<file path="src/rtl/wb_rr_arbiter_if.sv">
// Bus bundle between the pooling channels and the round-robin SRAM write arbiter.
// Handshake: a channel push happens on a rising edge where ch_valid[i] && ch_ready[i]; ch_ready[i] depends only on registered state.
interface wb_rr_arbiter_if #(
    parameter int NUM_CH = 4,
    parameter int DATA_W = 13,
    parameter int MEM_W  = 16,
    parameter int ADDR_W = 10
);
    logic [NUM_CH-1:0]        ch_valid;
    logic [NUM_CH*DATA_W-1:0] ch_data;
    logic [NUM_CH*ADDR_W-1:0] ch_addr;
    logic [NUM_CH-1:0]        ch_ready;
    logic                     sign_ext;
    logic                     clr_ovf;
    logic                     sram_wr_en;
    logic [ADDR_W-1:0]        sram_wr_addr;
    logic [MEM_W-1:0]         sram_wr_data;
    logic [NUM_CH-1:0]        ovf;
    logic                     idle;

    modport master (
        output ch_valid, ch_data, ch_addr, sign_ext, clr_ovf,
        input  ch_ready, sram_wr_en, sram_wr_addr, sram_wr_data, ovf, idle
    );

    modport slave (
        input  ch_valid, ch_data, ch_addr, sign_ext, clr_ovf,
        output ch_ready, sram_wr_en, sram_wr_addr, sram_wr_data, ovf, idle
    );
endinterface

</file>
<file path="src/rtl/wb_rr_arbiter.sv">
// Per-channel {addr, data} FIFOs drained one entry per cycle, round-robin, into a registered SRAM write port.
module wb_rr_arbiter #(
    parameter int NUM_CH = 4,
    parameter int DATA_W = 13,
    parameter int MEM_W  = 16,
    parameter int ADDR_W = 10,
    parameter int DEPTH  = 4
) (
    input logic            clk,
    input logic            rstn,
    wb_rr_arbiter_if.slave bus
);
    localparam int PTR_W = $clog2(DEPTH);
    localparam int CNT_W = $clog2(DEPTH + 1);
    localparam int CH_W  = (NUM_CH > 1) ? $clog2(NUM_CH) : 1;
    localparam int EXT_W = MEM_W - DATA_W;

    logic [ADDR_W-1:0] addr_mem_q [NUM_CH][DEPTH];
    logic [DATA_W-1:0] data_mem_q [NUM_CH][DEPTH];
    logic [PTR_W-1:0]  wr_ptr_q   [NUM_CH];
    logic [PTR_W-1:0]  rd_ptr_q   [NUM_CH];
    logic [CNT_W-1:0]  count_q    [NUM_CH];
    logic [CNT_W-1:0]  count_d    [NUM_CH];
    logic [CH_W-1:0]   prio_q;
    logic [CH_W-1:0]   prio_d;
    logic              wr_en_q;
    logic [ADDR_W-1:0] wr_addr_q;
    logic [MEM_W-1:0]  wr_data_q;
    logic [NUM_CH-1:0] ovf_q;
    logic [NUM_CH-1:0] ovf_d;

    logic [NUM_CH-1:0] full;
    logic [NUM_CH-1:0] push;
    logic [NUM_CH-1:0] pop;
    logic              grant_vld;
    logic [CH_W-1:0]   grant_idx;
    logic [ADDR_W-1:0] head_addr;
    logic [DATA_W-1:0] head_data;
    logic [MEM_W-1:0]  ext_data;
    logic              busy;
    int                cand;

    // A full FIFO refuses a push even if it is popped on the same edge.
    always_comb begin
        busy = wr_en_q;
        for (int i = 0; i < NUM_CH; i++) begin
            full[i]    = (count_q[i] == CNT_W'(DEPTH));
            push[i]    = bus.ch_valid[i] & ~full[i];
            pop[i]     = grant_vld && (grant_idx == CH_W'(i));
            count_d[i] = count_q[i] + CNT_W'(push[i]) - CNT_W'(pop[i]);
            ovf_d[i]   = (ovf_q[i] & ~bus.clr_ovf) | (bus.ch_valid[i] & full[i]);
            busy       = busy | (count_q[i] != '0);
        end
    end

    // First non-empty channel scanning upward from prio_q, wrapping at NUM_CH.
    always_comb begin
        grant_vld = 1'b0;
        grant_idx = '0;
        cand      = 0;
        for (int i = 0; i < NUM_CH; i++) begin
            cand = int'(prio_q) + i;
            if (cand >= NUM_CH) cand = cand - NUM_CH;
            if (!grant_vld && (count_q[cand] != '0)) begin
                grant_vld = 1'b1;
                grant_idx = CH_W'(cand);
            end
        end
    end

    always_comb begin
        head_addr = addr_mem_q[grant_idx][rd_ptr_q[grant_idx]];
        head_data = data_mem_q[grant_idx][rd_ptr_q[grant_idx]];
        ext_data  = {{EXT_W{bus.sign_ext & head_data[DATA_W-1]}}, head_data};
        prio_d    = (grant_idx == CH_W'(NUM_CH - 1)) ? '0 : grant_idx + 1'b1;
    end

    always_ff @(posedge clk) begin
        for (int i = 0; i < NUM_CH; i++) begin
            if (push[i]) begin
                addr_mem_q[i][wr_ptr_q[i]] <= bus.ch_addr[i*ADDR_W +: ADDR_W];
                data_mem_q[i][wr_ptr_q[i]] <= bus.ch_data[i*DATA_W +: DATA_W];
            end
        end
    end

    always_ff @(posedge clk or negedge rstn) begin
        if (!rstn) begin
            for (int i = 0; i < NUM_CH; i++) begin
                wr_ptr_q[i] <= '0;
                rd_ptr_q[i] <= '0;
                count_q[i]  <= '0;
            end
            prio_q    <= '0;
            wr_en_q   <= 1'b0;
            wr_addr_q <= '0;
            wr_data_q <= '0;
            ovf_q     <= '0;
        end else begin
            for (int i = 0; i < NUM_CH; i++) begin
                if (push[i]) wr_ptr_q[i] <= wr_ptr_q[i] + 1'b1;
                if (pop[i])  rd_ptr_q[i] <= rd_ptr_q[i] + 1'b1;
                count_q[i] <= count_d[i];
            end
            wr_en_q <= grant_vld;
            ovf_q   <= ovf_d;
            if (grant_vld) begin
                prio_q    <= prio_d;
                wr_addr_q <= head_addr;
                wr_data_q <= ext_data;
            end
        end
    end

    assign bus.ch_ready     = ~full;
    assign bus.sram_wr_en   = wr_en_q;
    assign bus.sram_wr_addr = wr_addr_q;
    assign bus.sram_wr_data = wr_data_q;
    assign bus.ovf          = ovf_q;
    assign bus.idle         = ~busy;
endmodule

</file>
<file path="src/flat_wrapper.sv">
// flat-port wrapper written by rule: the top's interface ports become plain ports
module wb_rr_arbiter_flat 
#(
    parameter int NUM_CH = 4,
    parameter int DATA_W = 13,
    parameter int MEM_W  = 16,
    parameter int ADDR_W = 10,
    parameter int DEPTH  = 4
)
  (clk, rstn, bus_ch_valid, bus_ch_data, bus_ch_addr, bus_sign_ext, bus_clr_ovf, bus_ch_ready, bus_sram_wr_en, bus_sram_wr_addr, bus_sram_wr_data, bus_ovf, bus_idle);
  wb_rr_arbiter_if #(.NUM_CH(NUM_CH), .DATA_W(DATA_W), .MEM_W(MEM_W), .ADDR_W(ADDR_W)) bus_i ();
  input logic clk;
  input logic rstn;
  input wire logic [$bits(bus_i.ch_valid)-1:0] bus_ch_valid;
  input wire logic [$bits(bus_i.ch_data)-1:0] bus_ch_data;
  input wire logic [$bits(bus_i.ch_addr)-1:0] bus_ch_addr;
  input wire logic [$bits(bus_i.sign_ext)-1:0] bus_sign_ext;
  input wire logic [$bits(bus_i.clr_ovf)-1:0] bus_clr_ovf;
  output wire logic [$bits(bus_i.ch_ready)-1:0] bus_ch_ready;
  output wire logic [$bits(bus_i.sram_wr_en)-1:0] bus_sram_wr_en;
  output wire logic [$bits(bus_i.sram_wr_addr)-1:0] bus_sram_wr_addr;
  output wire logic [$bits(bus_i.sram_wr_data)-1:0] bus_sram_wr_data;
  output wire logic [$bits(bus_i.ovf)-1:0] bus_ovf;
  output wire logic [$bits(bus_i.idle)-1:0] bus_idle;
  assign bus_i.ch_valid = bus_ch_valid;
  assign bus_i.ch_data = bus_ch_data;
  assign bus_i.ch_addr = bus_ch_addr;
  assign bus_i.sign_ext = bus_sign_ext;
  assign bus_i.clr_ovf = bus_clr_ovf;
  assign bus_ch_ready = bus_i.ch_ready;
  assign bus_sram_wr_en = bus_i.sram_wr_en;
  assign bus_sram_wr_addr = bus_i.sram_wr_addr;
  assign bus_sram_wr_data = bus_i.sram_wr_data;
  assign bus_ovf = bus_i.ovf;
  assign bus_idle = bus_i.idle;
  wb_rr_arbiter #(.NUM_CH(NUM_CH), .DATA_W(DATA_W), .MEM_W(MEM_W), .ADDR_W(ADDR_W), .DEPTH(DEPTH)) u_core (.clk(clk), .rstn(rstn), .bus(bus_i));
endmodule
</file>
<file path="config.mk">
export PLATFORM = asap7
export DESIGN_NAME = wb_rr_arbiter_flat
export DESIGN_NICKNAME = d
export VERILOG_FILES = /design/src/rtl/wb_rr_arbiter_if.sv /design/src/rtl/wb_rr_arbiter.sv /design/src/flat_wrapper.sv
export SDC_FILE = /design/constraint.sdc
export NUM_CORES = 1
export LEC_CHECK = 0
export BUFFER_PORTS_ARGS = -buffer_cell BUFx4_ASAP7_75t_R
export CORE_UTILIZATION = 47
export CORNER = BC
export CTS_BUF_LIST = BUFx8_ASAP7_75t_R
export DETAILED_ROUTE_END_ITERATION = 10
export HOLD_SLACK_MARGIN = 8.0
export PLACE_DENSITY = 0.77
export SKIP_CTS_REPAIR_TIMING = 1
export SLEW_MARGIN = 25
export SYNTH_ARGS = -nofsm -noshare
export SYNTH_HDL_FRONTEND = slang
export SYNTH_SLANG_ARGS = --single-unit
</file>
<file path="constraint.sdc">
# times in ps, capacitances in fF
create_clock -name clk -period 545 [get_ports clk]
set_input_delay 54.5 -clock clk [delete_from_list [all_inputs] [get_ports clk]]
set_output_delay 54.5 -clock clk [all_outputs]
set_load 3 [all_outputs]
</file>
<file path="asap7_excerpts/config.mk">
# Some lines of asap7/config.mk
# The design's config.mk overrides what is set with ?=.
export DONT_USE_CELLS          = *x1p*_ASAP7* *xp*_ASAP7*
export DONT_USE_CELLS          += SDF* ICG*
export IO_PLACER_H             ?= M4
export IO_PLACER_V             ?= M5
export PLACE_DENSITY ?= 0.60
export MIN_ROUTING_LAYER       ?= M2
export MIN_CLK_ROUTING_LAYER   ?= M4
export MAX_ROUTING_LAYER       ?= M7
</file>
<file path="asap7_excerpts/tech.lef">
# Some lines of asap7/lef/asap7_tech_1x_201209.lef
LAYER M1
  TYPE ROUTING ;
  DIRECTION VERTICAL ;
  PITCH 0.036 ;
  WIDTH 0.018 ;
END M1
LAYER M2
  TYPE ROUTING ;
  DIRECTION HORIZONTAL ;
  WIDTH 0.018 ;
  PITCH 0.045 0.036 ;
END M2
LAYER M3
  TYPE ROUTING ;
  DIRECTION VERTICAL ;
  PITCH 0.036 ;
  WIDTH 0.018 ;
END M3
LAYER M4
  TYPE ROUTING ;
  DIRECTION HORIZONTAL ;
  PITCH 0.048 ;
  WIDTH 0.024 ;
END M4
LAYER M5
  TYPE ROUTING ;
  DIRECTION VERTICAL ;
  PITCH 0.048 ;
  WIDTH 0.024 ;
END M5
LAYER M6
  TYPE ROUTING ;
  DIRECTION HORIZONTAL ;
  PITCH 0.064 ;
  WIDTH 0.032 ;
END M6
LAYER M7
  TYPE ROUTING ;
  DIRECTION VERTICAL ;
  PITCH 0.064 ;
  WIDTH 0.032 ;
  TYPE ROUTING ;
  DIRECTION VERTICAL ;
END M7
# Some lines of asap7/lef/asap7sc7p5t_28_R_1x_220121a.lef
SITE asap7sc7p5t
  CLASS CORE ;
  SIZE 0.054 BY 0.270 ;
END asap7sc7p5t
</file>
<file path="asap7_excerpts/setRC.tcl">
# Some lines of asap7/setRC.tcl
# kohm/um and fF/um, for estimates until the routed wires are extracted.
set_layer_rc -layer M2 -resistance 4.62311E-02 -capacitance 1.84542E-01
set_layer_rc -layer M3 -resistance 3.63251E-02 -capacitance 1.53955E-01
set_layer_rc -layer M4 -resistance 2.03083E-02 -capacitance 1.89434E-01
set_layer_rc -layer M5 -resistance 1.93005E-02 -capacitance 1.71593E-01
set_layer_rc -layer M6 -resistance 1.18619E-02 -capacitance 1.76146E-01
set_layer_rc -layer M7 -resistance 1.25311E-02 -capacitance 1.47030E-01
set_wire_rc -signal -resistance 3.23151E-02 -capacitance 1.73323E-01
set_wire_rc -clock -resistance 5.13971E-02 -capacitance 1.44549E-01
</file>
<file path="asap7_excerpts/cells.lib">
/* An excerpt, not the whole library; the values are those that the flow read. It holds, for a
   selection of cell families, the type with the most total area after synthesis of the first run.
   Some cells of the worst setup path after layout of the first run are included. Some of that
   path's arcs have their delay table, with only the index points near the path's slews and loads.
   Where several tables fit an arc's edges, the slowest sets its delay; tables that set no delay on
   this path are left out. Units and nominal conditions, the same in each file, are given once.
   Other cells, attributes and tables are omitted. */
/* asap7/lib/NLDM/asap7sc7p5t_AO_RVT_FF_nldm_211120.lib.gz */
library (asap7sc7p5t_AO_RVT_FF_nldm_211120) {
  delay_model : table_lookup;
  capacitive_load_unit (1,ff);
  leakage_power_unit : "1pW";
  time_unit : "1ps";
  voltage_unit : "1V";
  nom_temperature : 0;
  nom_voltage : 0.77;
  operating_conditions (PVT_0P77V_0C) {
    process : 1;
    temperature : 0;
    voltage : 0.77;
  }
  lu_table_template (delay_template_7x7_x1) {
    variable_1 : input_net_transition;
    variable_2 : total_output_net_capacitance;
  }
  cell (AO21x1_ASAP7_75t_R) {
    area : 0.08748;
    leakage_power () {
      value : 82.0151;
    }
    pin (Y) {
      direction : output;
      function : "(A1 * A2) + (B)";
    }
    pin (A1) {
      direction : input;
      capacitance : 0.620008;
      rise_capacitance : 0.620008;
      fall_capacitance : 0.611597;
    }
    pin (A2) {
      direction : input;
      capacitance : 0.634173;
      rise_capacitance : 0.634173;
      fall_capacitance : 0.634001;
    }
    pin (B) {
      direction : input;
      capacitance : 0.634463;
      rise_capacitance : 0.626818;
      fall_capacitance : 0.634463;
    }
  }
  cell (AO221x1_ASAP7_75t_R) {
    area : 0.1458;
    pin (Y) {
      direction : output;
      function : "(A1 * A2) + (B1 * B2) + (C)";
      timing () {
        related_pin : "B2";
        timing_sense : positive_unate;
        timing_type : combinational;
        when : "(A1 * !A2 * B1 * !C)";
        cell_rise (delay_template_7x7_x1) {
          index_1 ("10, 20, 40");
          index_2 ("0.72, 1.44, 2.88");
          values ( \
            "17.6585, 20.2573, 24.7158", \
            "19.414, 21.9975, 26.491", \
            "22.0427, 24.713, 29.2589" \
          );
        }
      }
    }
    pin (A1) {
      direction : input;
      capacitance : 0.524398;
      rise_capacitance : 0.51688;
      fall_capacitance : 0.524398;
    }
    pin (A2) {
      direction : input;
      capacitance : 0.490212;
      rise_capacitance : 0.487368;
      fall_capacitance : 0.490212;
    }
    pin (B1) {
      direction : input;
      capacitance : 0.570435;
      rise_capacitance : 0.570421;
      fall_capacitance : 0.570435;
    }
    pin (B2) {
      direction : input;
      capacitance : 0.537586;
      rise_capacitance : 0.537586;
      fall_capacitance : 0.532511;
    }
    pin (C) {
      direction : input;
      capacitance : 0.534412;
      rise_capacitance : 0.526688;
      fall_capacitance : 0.534412;
    }
  }
}
/* asap7/lib/NLDM/asap7sc7p5t_INVBUF_RVT_FF_nldm_220122.lib.gz */
library (asap7sc7p5t_INVBUF_RVT_FF_nldm_211120) {
  lu_table_template (delay_template_7x7_x1) {
    variable_1 : input_net_transition;
    variable_2 : total_output_net_capacitance;
  }
  cell (BUFx3_ASAP7_75t_R) {
    area : 0.08748;
    pin (Y) {
      direction : output;
      function : "A";
      timing () {
        related_pin : "A";
        timing_sense : positive_unate;
        timing_type : combinational;
        cell_rise (delay_template_7x7_x1) {
          index_1 ("20, 40, 80");
          index_2 ("23.04, 46.08, 92.16");
          values ( \
            "35.9459, 56.3511, 97.0527", \
            "39.6587, 60.0748, 100.767", \
            "44.549, 64.9698, 105.804" \
          );
        }
      }
    }
    pin (A) {
      direction : input;
      capacitance : 0.693513;
      rise_capacitance : 0.693366;
      fall_capacitance : 0.693513;
    }
  }
}
/* asap7/lib/NLDM/asap7sc7p5t_OA_RVT_FF_nldm_211120.lib.gz */
library (asap7sc7p5t_OA_RVT_FF_nldm_211120) {
  lu_table_template (delay_template_7x7_x1) {
    variable_1 : input_net_transition;
    variable_2 : total_output_net_capacitance;
  }
  cell (OA211x2_ASAP7_75t_R) {
    area : 0.11664;
    leakage_power () {
      value : 109.87;
    }
    pin (Y) {
      direction : output;
      function : "(A1 * B * C) + (A2 * B * C)";
      timing () {
        related_pin : "C";
        timing_sense : positive_unate;
        timing_type : combinational;
        when : "(A1 * A2 * B)";
        cell_fall (delay_template_7x7_x1) {
          index_1 ("5, 10");
          index_2 ("1.44, 2.88");
          values ( \
            "27.1437, 30.0481", \
            "28.6706, 31.5883" \
          );
        }
      }
    }
    pin (A1) {
      direction : input;
      capacitance : 0.541166;
      rise_capacitance : 0.536639;
      fall_capacitance : 0.541166;
    }
    pin (A2) {
      direction : input;
      capacitance : 0.570419;
      rise_capacitance : 0.570067;
      fall_capacitance : 0.570419;
    }
    pin (B) {
      direction : input;
      capacitance : 0.437017;
      rise_capacitance : 0.437017;
      fall_capacitance : 0.430291;
    }
    pin (C) {
      direction : input;
      capacitance : 0.447261;
      rise_capacitance : 0.447261;
      fall_capacitance : 0.439142;
    }
  }
}
/* asap7/lib/NLDM/asap7sc7p5t_SIMPLE_RVT_FF_nldm_211120.lib.gz */
library (asap7sc7p5t_SIMPLE_RVT_FF_nldm_250407) {
  lu_table_template (delay_template_7x7) {
    variable_1 : input_net_transition;
    variable_2 : total_output_net_capacitance;
  }
  cell (AND2x2_ASAP7_75t_R) {
    area : 0.08748;
    cell_leakage_power : 91.3895;
    leakage_power () {
      value : 91.3895;
    }
    pin (Y) {
      direction : output;
      function : "(A * B)";
    }
    pin (A) {
      direction : input;
      capacitance : 0.565527;
      rise_capacitance : 0.565527;
      fall_capacitance : 0.554236;
    }
    pin (B) {
      direction : input;
      capacitance : 0.577011;
      rise_capacitance : 0.576139;
      fall_capacitance : 0.577011;
    }
  }
  cell (AND3x1_ASAP7_75t_R) {
    area : 0.08748;
    pin (Y) {
      direction : output;
      function : "(A * B * C)";
      timing () {
        related_pin : "A";
        timing_sense : positive_unate;
        timing_type : combinational;
        cell_rise (delay_template_7x7) {
          index_1 ("40, 80");
          index_2 ("1.44, 2.88");
          values ( \
            "25.891, 30.4629", \
            "30.7526, 35.2763" \
          );
        }
      }
    }
    pin (A) {
      direction : input;
      capacitance : 0.653322;
      rise_capacitance : 0.652422;
      fall_capacitance : 0.653322;
    }
    pin (B) {
      direction : input;
      capacitance : 0.612447;
      rise_capacitance : 0.612447;
      fall_capacitance : 0.601276;
    }
    pin (C) {
      direction : input;
      capacitance : 0.645417;
      rise_capacitance : 0.645417;
      fall_capacitance : 0.633478;
    }
  }
  cell (NAND2x1_ASAP7_75t_R) {
    area : 0.08748;
    pin (Y) {
      direction : output;
      function : "(!A) + (!B)";
      timing () {
        related_pin : "B";
        timing_sense : negative_unate;
        timing_type : combinational;
        cell_fall (delay_template_7x7) {
          index_1 ("40, 80, 160, 320");
          index_2 ("2.88, 5.76, 11.52, 23.04");
          values ( \
            "17.3905, 25.3686, 37.7962, 60.9974", \
            "21.5665, 32.2384, 48.427, 73.4517", \
            "26.0131, 40.2937, 61.8858, 94.5008", \
            "29.8127, 48.5209, 77.6413, 121.129" \
          );
        }
      }
    }
    pin (A) {
      direction : input;
      capacitance : 1.07898;
      rise_capacitance : 1.07898;
      fall_capacitance : 1.04531;
    }
    pin (B) {
      direction : input;
      capacitance : 1.08055;
      rise_capacitance : 1.07894;
      fall_capacitance : 1.08055;
    }
  }
  cell (NOR2x1_ASAP7_75t_R) {
    area : 0.08748;
    cell_leakage_power : 45.8729;
    leakage_power () {
      value : 45.8729;
    }
    pin (Y) {
      direction : output;
      function : "(!A * !B)";
    }
    pin (A) {
      direction : input;
      capacitance : 1.08944;
      rise_capacitance : 1.05275;
      fall_capacitance : 1.08944;
    }
    pin (B) {
      direction : input;
      capacitance : 1.10419;
      rise_capacitance : 1.10419;
      fall_capacitance : 1.10223;
    }
  }
}
/* asap7/lib/NLDM/asap7sc7p5t_SEQ_RVT_FF_nldm_220123.lib */
library (asap7sc7p5t_SEQ_RVT_FF_nldm_220123) {
  lu_table_template (delay_template_7x7) {
    variable_1 : input_net_transition;
    variable_2 : total_output_net_capacitance;
  }
  cell (DFFASRHQNx1_ASAP7_75t_R) {
    area : 0.37908;
    pin (QN) {
      direction : output;
      function : "IQN";
      timing () {
        related_pin : "CLK";
        timing_sense : non_unate;
        timing_type : rising_edge;
        cell_rise (delay_template_7x7) {
          index_1 ("10, 20, 40");
          index_2 ("5.76, 11.52");
          values ( \
            "57.5094, 74.0094", \
            "60.2201, 76.7139", \
            "64.1477, 80.6348" \
          );
        }
      }
    }
    pin (CLK) {
      direction : input;
      capacitance : 0.503152;
      rise_capacitance : 0.503152;
      fall_capacitance : 0.502958;
    }
    pin (D) {
      direction : input;
      capacitance : 0.623429;
      rise_capacitance : 0.623429;
      fall_capacitance : 0.620511;
    }
    pin (RESETN) {
      direction : input;
      capacitance : 0.802909;
      rise_capacitance : 0.802909;
      fall_capacitance : 0.800303;
    }
    pin (SETN) {
      direction : input;
      capacitance : 1.16446;
      rise_capacitance : 1.16211;
      fall_capacitance : 1.16446;
    }
    ff (IQN,IQNN) {
      clear : "!SETN";
      clocked_on : "CLK";
      next_state : "!D";
      preset : "!RESETN";
    }
  }
  cell (DFFHQNx1_ASAP7_75t_R) {
    area : 0.2916;
    leakage_power () {
      value : 150.698;
    }
    pin (QN) {
      direction : output;
      function : "IQN";
    }
    pin (CLK) {
      direction : input;
      capacitance : 0.52201;
      rise_capacitance : 0.517449;
      fall_capacitance : 0.52201;
    }
    pin (D) {
      direction : input;
      capacitance : 0.62135;
      rise_capacitance : 0.62135;
      fall_capacitance : 0.619256;
    }
    ff (IQN,IQNN) {
      clocked_on : "CLK";
      next_state : "!D";
    }
  }
}
</file>
# Word level (Yosys, flattened, before mapping)
# Memories as Yosys holds them, arrays and structs flattened.
# Index checks and enable logic that the tools add are counted.
# word_totals
out_inout_bits	36
ram_bits	368
in_bits	100
mem_count	2
register_bits	59
# memory_table
memory	words	width	read_ports	rd_ports_with_merged_regs	wr	line	rtl
u_core.data_mem_q	4	52	1	0	4	wb_rr_arbiter.sv:19	logic [DATA_W-1:0] data_mem_q [NUM_CH][DEPTH];
u_core.addr_mem_q	4	40	1	0	4	wb_rr_arbiter.sv:18	logic [ADDR_W-1:0] addr_mem_q [NUM_CH][DEPTH];
# classes
n_addsub	24
bitwise	38
eq_ne	7
n_mux	62
n_lt_le_gt_ge	18
reduce_logical	23
# ops
op	count
$mux W52	4
$mux W40	4
$ge A32 B3 Y1 const B	4
$mux W32	4
$not A32 Y32	4
$demux W13 S2	4
$ge A32 B4 Y1 const B	3
$sub A32 B4 Y32 const B	3
$demux W10 S2	4
$mux W13	6
$mux W10	6
$bmux W13 S2	1
$bmux W3 S2	4
$mux W3	8
$reduce_bool A3 Y1	8
$bmux W10 S2	1
$add A2 B1 Y2 const B	9
$ge A3 B3 Y1 const B	6
$not A2 Y3	6
$mux W2	7
$and A1 B1 Y1	13
$add A3 B1 Y3	4
$eq A3 B3 Y1 const B	4
$lt A3 B1 Y1 const B	4
15 further kinds	51

# Depth between registers and ports, before layout
# Gate-level depths: netlist of the first run.
# logic_depth
ltp_word	26
depth_mapped	13

# Worst setup path after synthesis of the first run
# Ideal clock, no wire load.
# synth_timing
path_type	register to register
from	register u_core.count_q[10] in the netlist's numbering
to	register u_core.count_q[11] in the netlist's numbering
required_time_ps	530.3
arrival_time_ps	316.1
n_path_buf	5
stages_incl_launch_ff	14
slack_ps	214.2
period_less_slack_ps	330.8
cell_sequence	DFFASRHQNx1 -> BUFx3 -> AND3x1 -> OR4x1 -> BUFx3 -> NAND3x2 -> BUFx6f -> BUFx6f -> BUFx3 -> AND3x1 -> XNOR2x2 -> AND2x2 -> FAx1 -> XNOR2x2
# synth_lines
element	line	rtl
from (decl)	wb_rr_arbiter.sv:22	logic [CNT_W-1:0] count_q [NUM_CH];
from (signal, indexed assignment)	wb_rr_arbiter.sv:103	count_q[i] <= count_d[i];

# Worst setup path after layout of the first run
# layout_timing
from	register u_core.count_q[10] in the netlist's numbering
to	register u_core.wr_addr_q[1] (netlist: u_core.bus.sram_wr_addr[1])
# layout_via
elab_chain_len	22
# layout_rtl
element	line	rtl
$bmux W3 S2	wb_rr_arbiter.sv:64	if (!grant_vld && (count_q[cand] != '0)) begin
$mux W3 (implied by the code) (2 in a row)	wb_rr_arbiter.sv:64	
$reduce_bool A3 Y1	wb_rr_arbiter.sv:64	
$mux W1	wb_rr_arbiter.sv:64	
$logic_not A1 Y1	wb_rr_arbiter.sv:64	
$logic_and A1 B1 Y1	wb_rr_arbiter.sv:64	
$mux W1	wb_rr_arbiter.sv:64	
$logic_not A1 Y1	wb_rr_arbiter.sv:64	
[3 not listed]	-	
$logic_and A1 B1 Y1	wb_rr_arbiter.sv:64	
$mux W2	wb_rr_arbiter.sv:64	
$not A2 Y3 (implied by the code)	wb_rr_arbiter.sv:72	head_addr = addr_mem_q[grant_idx][rd_ptr_q[grant_idx]];
$bmux W2 S2	wb_rr_arbiter.sv:72	
$mux W2 (implied by the code) (2 in a row)	wb_rr_arbiter.sv:72	
$not A2 Y3 (implied by the code)	wb_rr_arbiter.sv:72	
$bmux W10 S2	wb_rr_arbiter.sv:72	
$mux W10 (implied by the code) (2 in a row)	wb_rr_arbiter.sv:72	
to (signal assigned)	wb_rr_arbiter.sv:109	wr_addr_q <= head_addr;
to (decl)	wb_rr_arbiter.sv:27	logic [ADDR_W-1:0] wr_addr_q;
# Several ways; a longest one is shown, not always the timed one. The select of a mux whose other input is x is not followed.
# A chain may end at the register's enable or synchronous reset.

# The excerpt's cells in the synthesized netlist of the first run
# synth_cell_usage
cell_type	count	total_area_um2
DFFHQNx1	368	107.309
AO21x1	426	37.266
NOR2x1	382	33.417
DFFASRHQNx1	59	22.366
OA211x2	130	15.163
AND2x2	141	12.335
NAND2x1	94	8.223
AND3x1	23	2.012
AO221x1	12	1.750
BUFx3	15	1.312
types not in the excerpt (26)	504	43.215
total	2154	284.368

# Worst setup path after layout of the first run, arc by arc
# Extracted parasitics: loads include the wires, and delays are computed at the effective capacitance, not at the whole load.
# layout_path_start
path_type	register to register
launch_clock_arrival_ps	65.7
# layout_arcs
cell_type	pins	edges	wire_delay_in_ps	input_slew_ps	fanout	output_load_fF	cell_delay_ps
DFFASRHQNx1	CLK to QN	rise to rise	0.0	12.0	8	8.52	65.4
AND3x1	A to Y	rise to rise	1.1	61.7	3	2.32	31.2
OR4x1	D to Y	rise to rise	0.3	19.5	8	8.16	34.8
AND3x2	A to Y	rise to rise	0.7	53.2	15	12.76	45.9
BUFx3	A to Y	rise to rise	5.7	50.4	69	55.42	52.7
NAND2x1	B to Y	rise to fall	11.8	133.1	11	9.37	49.2
OA22x2	A2 to Y	fall to fall	1.8	75.1	1	0.62	31.4
OA211x2	C to Y	fall to fall	0.1	8.6	1	1.22	27.8
OAI21x1	A2 to Y	fall to rise	0.1	11.4	1	0.64	8.8
AO221x1	B2 to Y	rise to rise	0.0	16.4	1	0.88	19.3
# layout_capture
arrival_time_ps	454.0
required_time_ps	593.7
slack_ps	139.7

==> results of run 1 <==
-- critical path: cells and delay by family (launching register included) --
family / cells / cell delay, ps
and+or+nand+nor: 4 / 161
AOI/OAI and AO/OA: 4 / 87
DFF: 1 / 65
buffers and inverters: 1 / 53
-- per-layer routing --
metal / GRT usage (%) / vias to the layer above / part of all wire (%)
M1: - / 7498 / -
M2: 21.6 / 10585 / 33
M3: 24.7 / 1010 / 55
M4: 2.54 / 164 / 8.7
M5: 2.94 / 4 / 2.9
M6: 0.0705 / 4 / 0.062
M7: 0.111 / - / 0.11
-- flip-flops by register name, indices dropped and copies added, names as in the netlist --
signal,count
u_core.addr_mem_q,160
u_core.bus.ovf,4
u_core.bus.sram_wr_addr,10
u_core.bus.sram_wr_data,14
u_core.bus.sram_wr_en,1
u_core.count_q,12
u_core.data_mem_q,208
u_core.prio_q,2
u_core.rd_ptr_q,8
u_core.wr_ptr_q,8
-- through the flow --
stage	std cells	utilization (%)	cell area (sq um)	setup slack (ps)	hold WS, ps
floorplan	2212	-	287	214	36.0
global placement	2379	49.4	295	155	37.5
detailed placement	2379	49.4	295	151	38.8
CTS	2458	51.2	306	145	-1.74
global route	2549	52.3	312	128	8.02
finish	2549	52.3	312	140	10.6
-- synth_stat cells (3+ instances only) --
library cell | n | area, sq um
NAND2x1 | 94 | 8.22
AND4x1 | 9 | 0.919
AO221x1 | 12 | 1.75
OA21x2 | 7 | 0.714
BUFx2 | 142 | 10.4
FAx1 | 3 | 0.612
AND3x1 | 23 | 2.01
NOR2x1 | 382 | 33.4
DFFASRHQNx1 | 59 | 22.4
BUFx4f | 3 | 0.350
BUFx3 | 15 | 1.31
AOI21x1 | 20 | 2.33
XOR2x2 | 8 | 1.28
NAND3x1 | 4 | 0.642
OA211x2 | 130 | 15.2
AO211x2 | 3 | 0.700
DFFHQNx1 | 368 | 107
INVx1 | 136 | 5.95
AO21x1 | 426 | 37.3
AO33x2 | 4 | 0.583
BUFx6f | 6 | 0.875
OR3x1 | 89 | 7.79
OR4x1 | 4 | 0.408
XNOR2x2 | 23 | 3.69
AO32x1 | 15 | 1.75
AND2x2 | 141 | 12.3
OA22x2 | 11 | 1.60
AOI211x1 | 3 | 0.525
-- placed cells by master, fill, tap and decap left out, drive strengths merged, types with 20 or more instances in the layout --
master / Yosys / routed
NAND2: 94 / 94
DFFASRHQN: 59 / 59
OR3: 91 / 91
AND2: 141 / 141
XNOR2: 23 / 23
BUF: 166 / 299
DFFHQN: 368 / 368
NOR2: 382 / 382
AND3: 23 / 23
INV: 136 / 160
AO21: 428 / 428
TIEHI: 1 / 59
OA211: 130 / 130
AOI21: 20 / 20
-- worst paths after layout --
| kind | startpoint | endpoint | slack (ps) | depth (start not counted) |
|---|---|---|---|---|
| max | u_core.count_q[10] | u_core.bus.sram_wr_addr[1] | 140 | 9 |
| max in group asynchronous | rstn | u_core.bus.sram_wr_data[11] | 488 | 2 |
| min | bus_ch_addr[13] | u_core.addr_mem_q[1][33] | 11 | 2 |
| min in group asynchronous | rstn | u_core.bus.ovf[3] | 16 | 2 |
| max reg2reg | u_core.count_q[10] | u_core.bus.sram_wr_addr[1] | 140 | 9 |
| min reg2reg | u_core.bus.ovf[3] | u_core.bus.ovf[3] | 39 | 1 |
-- cells by family (layout without fill, tap and decap cells) --
family                     Yosys count  count (layout)
AOI/OAI and AO/OA                  640             640
xor gates and xnor gates            31              31
adders and majority gates            3               3
buffers and inverters              302             459
DFF                                427             427
other                                1              59
and+or+nand+nor                    750             750
-- cell type report --
cell class	count	area (sq um)
clock inverter	24	1.15
timing repair buffer	244	22.3
tie	59	2.58
tap	180	5.25
fill	2900	285
sequential	427	130
multi-input combinational	1424	136
clock buffer	55	9.62
inverter	136	5.95
==> flow_summary.json, run 1 <==
{
  "synth_simple_gate_area_share_pct": 23.4,
  "startpoint_type": "flop",
  "dieHeight_um": 26.6,
  "finClkSkew_ps": 5.28,
  "timing.final.crit_share_pct": 74.4,
  "crit_chain": "AND3x1 -> OR4x1 -> AND3x2 -> BUFx3 -> NAND2x1 -> OA22x2 -> OA211x2 -> OAI21x1 -> AO221x1",
  "ys_warn_count": 1,
  "worstSkewPairLatency_ps": 67,
  "maxCapViolations": 0,
  "cp-end-kind": "flop",
  "yosysUniqueCellTypes": 36,
  "ctsHtreeMaxLevel": 2,
  "synthAdderAreaFrac_pct": 0.215,
  "run_status": "finished, final reports clean",
  "dr_wl_m4_um": 563,
  "final-setup-viol-count": 0,
  "syn_area_sq_um": 284,
  "coreArea_sq_um": 597,
  "worstPathArrival_ps": 454,
  "clkTransAtPathRegs_ps": 12,
  "clockBufferDepth": 3,
  "drtIter0Drc": 506,
  "area_growth_pct": 9.86,
  "avgViaCountPerCell": 7.56,
  "grt_first_pass_wirelength_um": 9560,
  "wl_um": 6500,
  "n_antenna_cell": 0,
  "synth_ff_type": "DFFHQNx1",
  "cpMaxStageDelayCell": "DFFASRHQNx1",
  "numCtsBuffers": 47,
  "syn_area_per_cell_sq_um": 0.132,
  "critPathKind": "reg2reg",
  "m3_length_um": 3580,
  "row_count": 90,
  "ys_seq_area_share_pct": 45.6,
  "die_area_sq_um": 707,
  "ant_nets": 0,
  "finalCriticalPeriod_ps": 405,
  "grt_max_degree": 103,
  "drtPass1Iterations": 4,
  "wl_m2_um": 2150,
  "initial_core_util_pct": 47.6,
  "cts_tree": "done",
  "rsz0062_at_grt": "false",
  "io_pins": 136,
  "grt.total_usage_pct": 10.7,
  "io_buffers": 135,
  "synth_compound_area_share_pct": 22.4,
  "drv_slew": 0,
  "worst-endpoint-required_ps": 594,
  "layout-drive-gt1-share_pct": 26.9,
  "final_nets": 2442,
  "num_vias": 19265,
  "grt_overflow": 0,
  "gp_congestion": 0.585,
  "max_stage_delay_ps": 65,
  "clock-root-buffer": "BUFx8",
  "ys_async_sr_fraction_pct": 13.8,
  "path_max_fanout": 69,
  "tns_ps": 0,
  "slew_headroom_pct": 19.3,
  "drc": 0,
  "cts.sinks": 427,
  "hold_viol": 0,
  "ys_ff_latch": 427,
  "max_clock_freq_ghz": 2.47,
  "syn-instance-count": 2154,
  "place_hpwl_um": 4600,
  "wl_per_cell_um": 2.55,
  "synth_comb_area_leader": "simple AND/OR/NAND/NOR gates",
  "synthXorXnorAreaFrac_pct": 1.75,
  "die_w_um": 26.6,
  "hold_class": "in2reg",
  "worst_pin_slew_ps": 258,
  "first_global_vias": 17485
}
Power of run 1 is not shown: default switching activity piles up to over one toggle a cycle in this logic, so the estimate is an artifact.
==> run 2: changes to the inputs <==
- clock period: 545 -> 398 ps (I/O delays scaled with it)
==> run 2 against run 1 <==
Against the previous run: worst setup slack got worse by 110 ps; non-clock buffer count up 132; fmax grew 9.5%; critical path depth is the same.
==> flow_summary.json, run 2 (same netlist as run 1, synthesis figures left out) <==
{
  "numCtsBuffers": 47,
  "tns_ps": 0,
  "grt_first_pass_wirelength_um": 9600,
  "wl_per_cell_um": 2.44,
  "clockBufferDepth": 3,
  "drtIter0Drc": 658,
  "drc": 0,
  "worst-endpoint-required_ps": 459,
  "wl_um": 6550,
  "reg2reg_setup_slack_ps": 28,
  "regToRegEndpoint": "u_core.bus.sram_wr_data[6]",
  "n_antenna_cell": 0,
  "critPathKind": "reg2reg",
  "grt_max_degree": 77,
  "io_pins": 136,
  "initial_core_util_pct": 47.6,
  "io_buffers": 135,
  "final_area_sq_um": 324,
  "row_count": 90,
  "cpMaxStageDelayCell": "DFFASRHQNx1",
  "maxCapViolations": 0,
  "cts.sinks": 427,
  "cp_top_family": "simple AND/OR/NAND/NOR gates",
  "path_max_fanout": 70,
  "first_global_vias": 17606,
  "pre_cts_ws_ps": 58.1,
  "startpoint_type": "flop",
  "ctsHtreeMaxLevel": 2,
  "final_nets": 2574,
  "coreArea_sq_um": 597,
  "rsz0062_at_grt": "false",
  "gp_congestion": 0.594,
  "drv_slew": 0,
  "setup_ws_ps": 27.8,
  "max_stage_delay_ps": 64,
  "grt_overflow": 0,
  "ant_nets": 0,
  "finalCriticalPeriod_ps": 370,
  "worstPathArrival_ps": 431,
  "final_common_cell": "AO21x1",
  "die_w_um": 26.6,
  "layout-drive-gt1-share_pct": 31.1,
  "drtPass1Iterations": 4,
  "timing.final.crit_share_pct": 93.0,
  "die_area_sq_um": 707,
  "whs_ps": 6.09,
  "area_growth_pct": 13.9,
  "crit_buf_inv": 1,
  "cts_tree": "done",
  "final_cell_mix": "AO21x1, NOR2x1, DFFHQNx1",
  "hold_viol": 0,
  "crit_chain": "NAND3x1 -> OR4x1 -> NAND3x2 -> BUFx6f -> NAND2x1 -> OA211x2 -> OR3x1 -> AO32x1 -> AO21x2",
  "max_clock_freq_ghz": 2.70,
  "place_hpwl_um": 4570,
  "r2r_cells": 9,
  "clkTransAtPathRegs_ps": 13,
  "finClkSkew_ps": 5.58,
  "hold_class": "in2async",
  "num_vias": 20080,
  "reg2reg_from": "u_core.count_q[1]",
  "clock-root-buffer": "BUFx8",
  "largest_reg_flops": 208,
  "grt.total_usage_pct": 10.7,
  "placed_area_sq_um": 298,
  "worstSkewPairLatency_ps": 67,
  "run_status": "finished, final reports clean",
  "cp-end-kind": "flop",
  "slew_headroom_pct": 34.7,
  "final-setup-viol-count": 0,
  "dieHeight_um": 26.6,
  "avgViaCountPerCell": 7.48,
  "worst_pin_slew_ps": 209
}
run 2: worst register-to-register path, delay by kind of cell, from the launching register on:
kind | cells | stage delay [ps]
buffers and inverters | 1 | 33
flip-flops | 1 | 64
AND/OR/NAND/NOR | 5 | 196
AO/OA/AOI/OAI | 3 | 72
run 2: worst max-delay path by stage:
stage                                  to               start  slack (ps)  cells past startpoint
6_report       u_core.bus.sram_wr_data[6]   u_core.count_q[1]          28                      9
4_1_cts        u_core.bus.sram_wr_data[8]   u_core.count_q[1]          53                      9
5_1_grt        u_core.bus.sram_wr_data[6]   u_core.count_q[1]          26                      9
2_1_floorplan          u_core.count_q[11]  u_core.count_q[10]          67                     13
3_5_place_dp   u_core.bus.sram_wr_addr[5]   u_core.count_q[1]          58                     10
3_3_place_gp   u_core.bus.sram_wr_addr[5]   u_core.count_q[1]          63                     10
run 2: layout make-up:
| type | instances | area (sq um) |
|---|---|---|
| Fill cell | 2899 | 273 |
| Multi-Input combinational cell | 1424 | 136 |
| Sequential cell | 427 | 130 |
| Timing Repair Buffer | 376 | 32.9 |
| Clock buffer | 60 | 10.5 |
| Inverter | 136 | 5.95 |
| Tap cell | 180 | 5.25 |
| Tie cell | 59 | 2.58 |
| Clock inverter | 24 | 1.24 |
run 2: through the flow:
stage          util (%)  instances
5_1_grt            54.3       2686
3_5_place_dp       49.9       2404
2_1_floorplan         -       2212
6_report           54.3       2686
3_3_place_gp       49.9       2404
4_1_cts            51.8       2488
run 2: per-layer routing:
metal	routed length (um)	GRT usage (%)	part of all wire, %
M7	0	0	0
M5	250	3.65	3.8
M3	3580	23.9	55
M2	2170	22.2	33
M6	0	0	0
M4	549	2.31	8.4
Power of run 2 is left out for the same reason.
==> run 3: changes to the inputs <==
- PLACE_DENSITY: 0.77 -> 0.8
- clock period: 398 -> 320 ps (I/O delays scaled with it)
==> run 3 against run 2 <==
Against the previous run: first-iteration DRC count fell by 26%; register-to-register slack worse by 27 ps; critical path depth unchanged; utilization rose by 0.93 points; worst setup slack worse by 27 ps; sequential share of layout area decreased by 0.68 points; fmax is 16% higher.
==> flow_summary.json, run 3 (same netlist as run 1, synthesis figures left out) <==
{
  "run_status": "finished, final reports clean",
  "largest_reg_flops": 208,
  "cts_tree": "done",
  "first_global_vias": 17882,
  "startpoint_type": "flop",
  "num_vias": 20013,
  "worstSkewPairLatency_ps": 67,
  "final-setup-viol-count": 0,
  "rsz0062_at_grt": "false",
  "crit_chain": "AND3x1 -> AOI211x1 -> AO221x2 -> BUFx3 -> BUFx6f -> OA211x2 -> OR3x1 -> AO32x1 -> AO21x2",
  "n_antenna_cell": 0,
  "io_pins": 136,
  "clockBufferDepth": 3,
  "wl_m2_um": 2110,
  "hold_viol": 0,
  "worst_pin_slew_ps": 159,
  "initial_core_util_pct": 47.6,
  "dr_wl_m4_um": 601,
  "worstPathArrival_ps": 380,
  "drc": 0,
  "max_stage_delay_ps": 54,
  "ant_nets": 0,
  "clock-root-buffer": "BUFx8",
  "clkTransAtPathRegs_ps": 13,
  "avgViaCountPerCell": 7.31,
  "drtPass1Iterations": 4,
  "timing.final.crit_share_pct": 99.8,
  "dieHeight_um": 26.6,
  "place_hpwl_um": 4830,
  "numCtsBuffers": 47,
  "die_w_um": 26.6,
  "wl_um": 6560,
  "grt_max_degree": 60,
  "final_cell_mix": "AO21x1, NOR2x1, DFFHQNx1",
  "coreArea_sq_um": 597,
  "maxCapViolations": 0,
  "worst-endpoint-required_ps": 380,
  "gp_congestion": 0.573,
  "io_buffers": 135,
  "max_clock_freq_ghz": 3.13,
  "final_nets": 2631,
  "m3_length_um": 3680,
  "final_common_cell": "AO21x1",
  "tns_ps": 0,
  "cts.sinks": 427,
  "finClkSkew_ps": 4.80,
  "wl_per_cell_um": 2.40,
  "slew_headroom_pct": 50.3,
  "top_layer_used": "M5",
  "cp-end-kind": "flop",
  "cpMaxStageDelayCell": "DFFASRHQNx1",
  "critPathKind": "reg2reg",
  "ctsHtreeMaxLevel": 2,
  "die_area_sq_um": 707,
  "drtIter0Drc": 485,
  "grt_first_pass_wirelength_um": 9700,
  "grt_overflow": 0,
  "grt.total_usage_pct": 10.8,
  "path_max_fanout": 38,
  "hold_class": "in2async",
  "layout-drive-gt1-share_pct": 32.7,
  "finalCriticalPeriod_ps": 319,
  "drv_slew": 0,
  "area_growth_pct": 15.9,
  "row_count": 90
}
run 3: changes by cell type in the layout (fill, tap and decap cells not counted), sizes merged:
cell	change
BUF	+53
INV	-1
run 3: layer usage:
layer	up-vias	GRT usage, %
M7	-	0
M6	0	0
M5	0	2.53
M4	157	2.32
M3	1089	25.1
M2	10891	21.9
M1	7876	-
run 3: metrics by stage:
step,hold WS [ps],area [sq um],worst slack (ps),instances,util (%)
after floorplan,15.1,287,0.519,2212,-
after global placement,37.7,303,13.0,2446,50.7
after detailed placement,37.6,303,7.88,2446,50.7
after CTS,-24.0,314,3.53,2525,52.5
after global routing,8.59,330,0.752,2738,55.2
final,10.7,330,0.663,2738,55.2
run 3: final cells by class:
class | instances | area [sq um]
Fill cell | 2868 | 268
Multi-Input combinational cell | 1424 | 136
Sequential cell | 427 | 130
Timing Repair Buffer | 433 | 38.9
Clock buffer | 56 | 9.80
Inverter | 136 | 5.95
Tap cell | 180 | 5.25
Tie cell | 59 | 2.58
Clock inverter | 23 | 1.24
run 3: path summary, 6_finish.rpt:
kind                                         endpoint  slack (ps)              start  cells after the start
setup / recovery           u_core.bus.sram_wr_data[6]         0.7  u_core.count_q[4]                      9
hold / removal             u_core.bus.sram_wr_addr[9]          11               rstn                      4
setup reg to reg           u_core.bus.sram_wr_data[6]         0.7  u_core.count_q[4]                      9
hold reg to reg                     u_core.bus.ovf[1]          47  u_core.bus.ovf[1]                      2
max in group asynchronous          u_core.wr_ptr_q[2]         235               rstn                      5
min in group clk             u_core.data_mem_q[0][21]          12     bus_ch_data[8]                      4
run 3: worst max-delay path, delay by kind of cell (launching register included):
family	cells	cell delay [ps]
AO/OA/AOI/OAI	5	150
flip-flops	1	54
buffers and inverters	2	36
AND/OR/NAND/NOR	2	48
Power of run 3 is left out for the same reason.
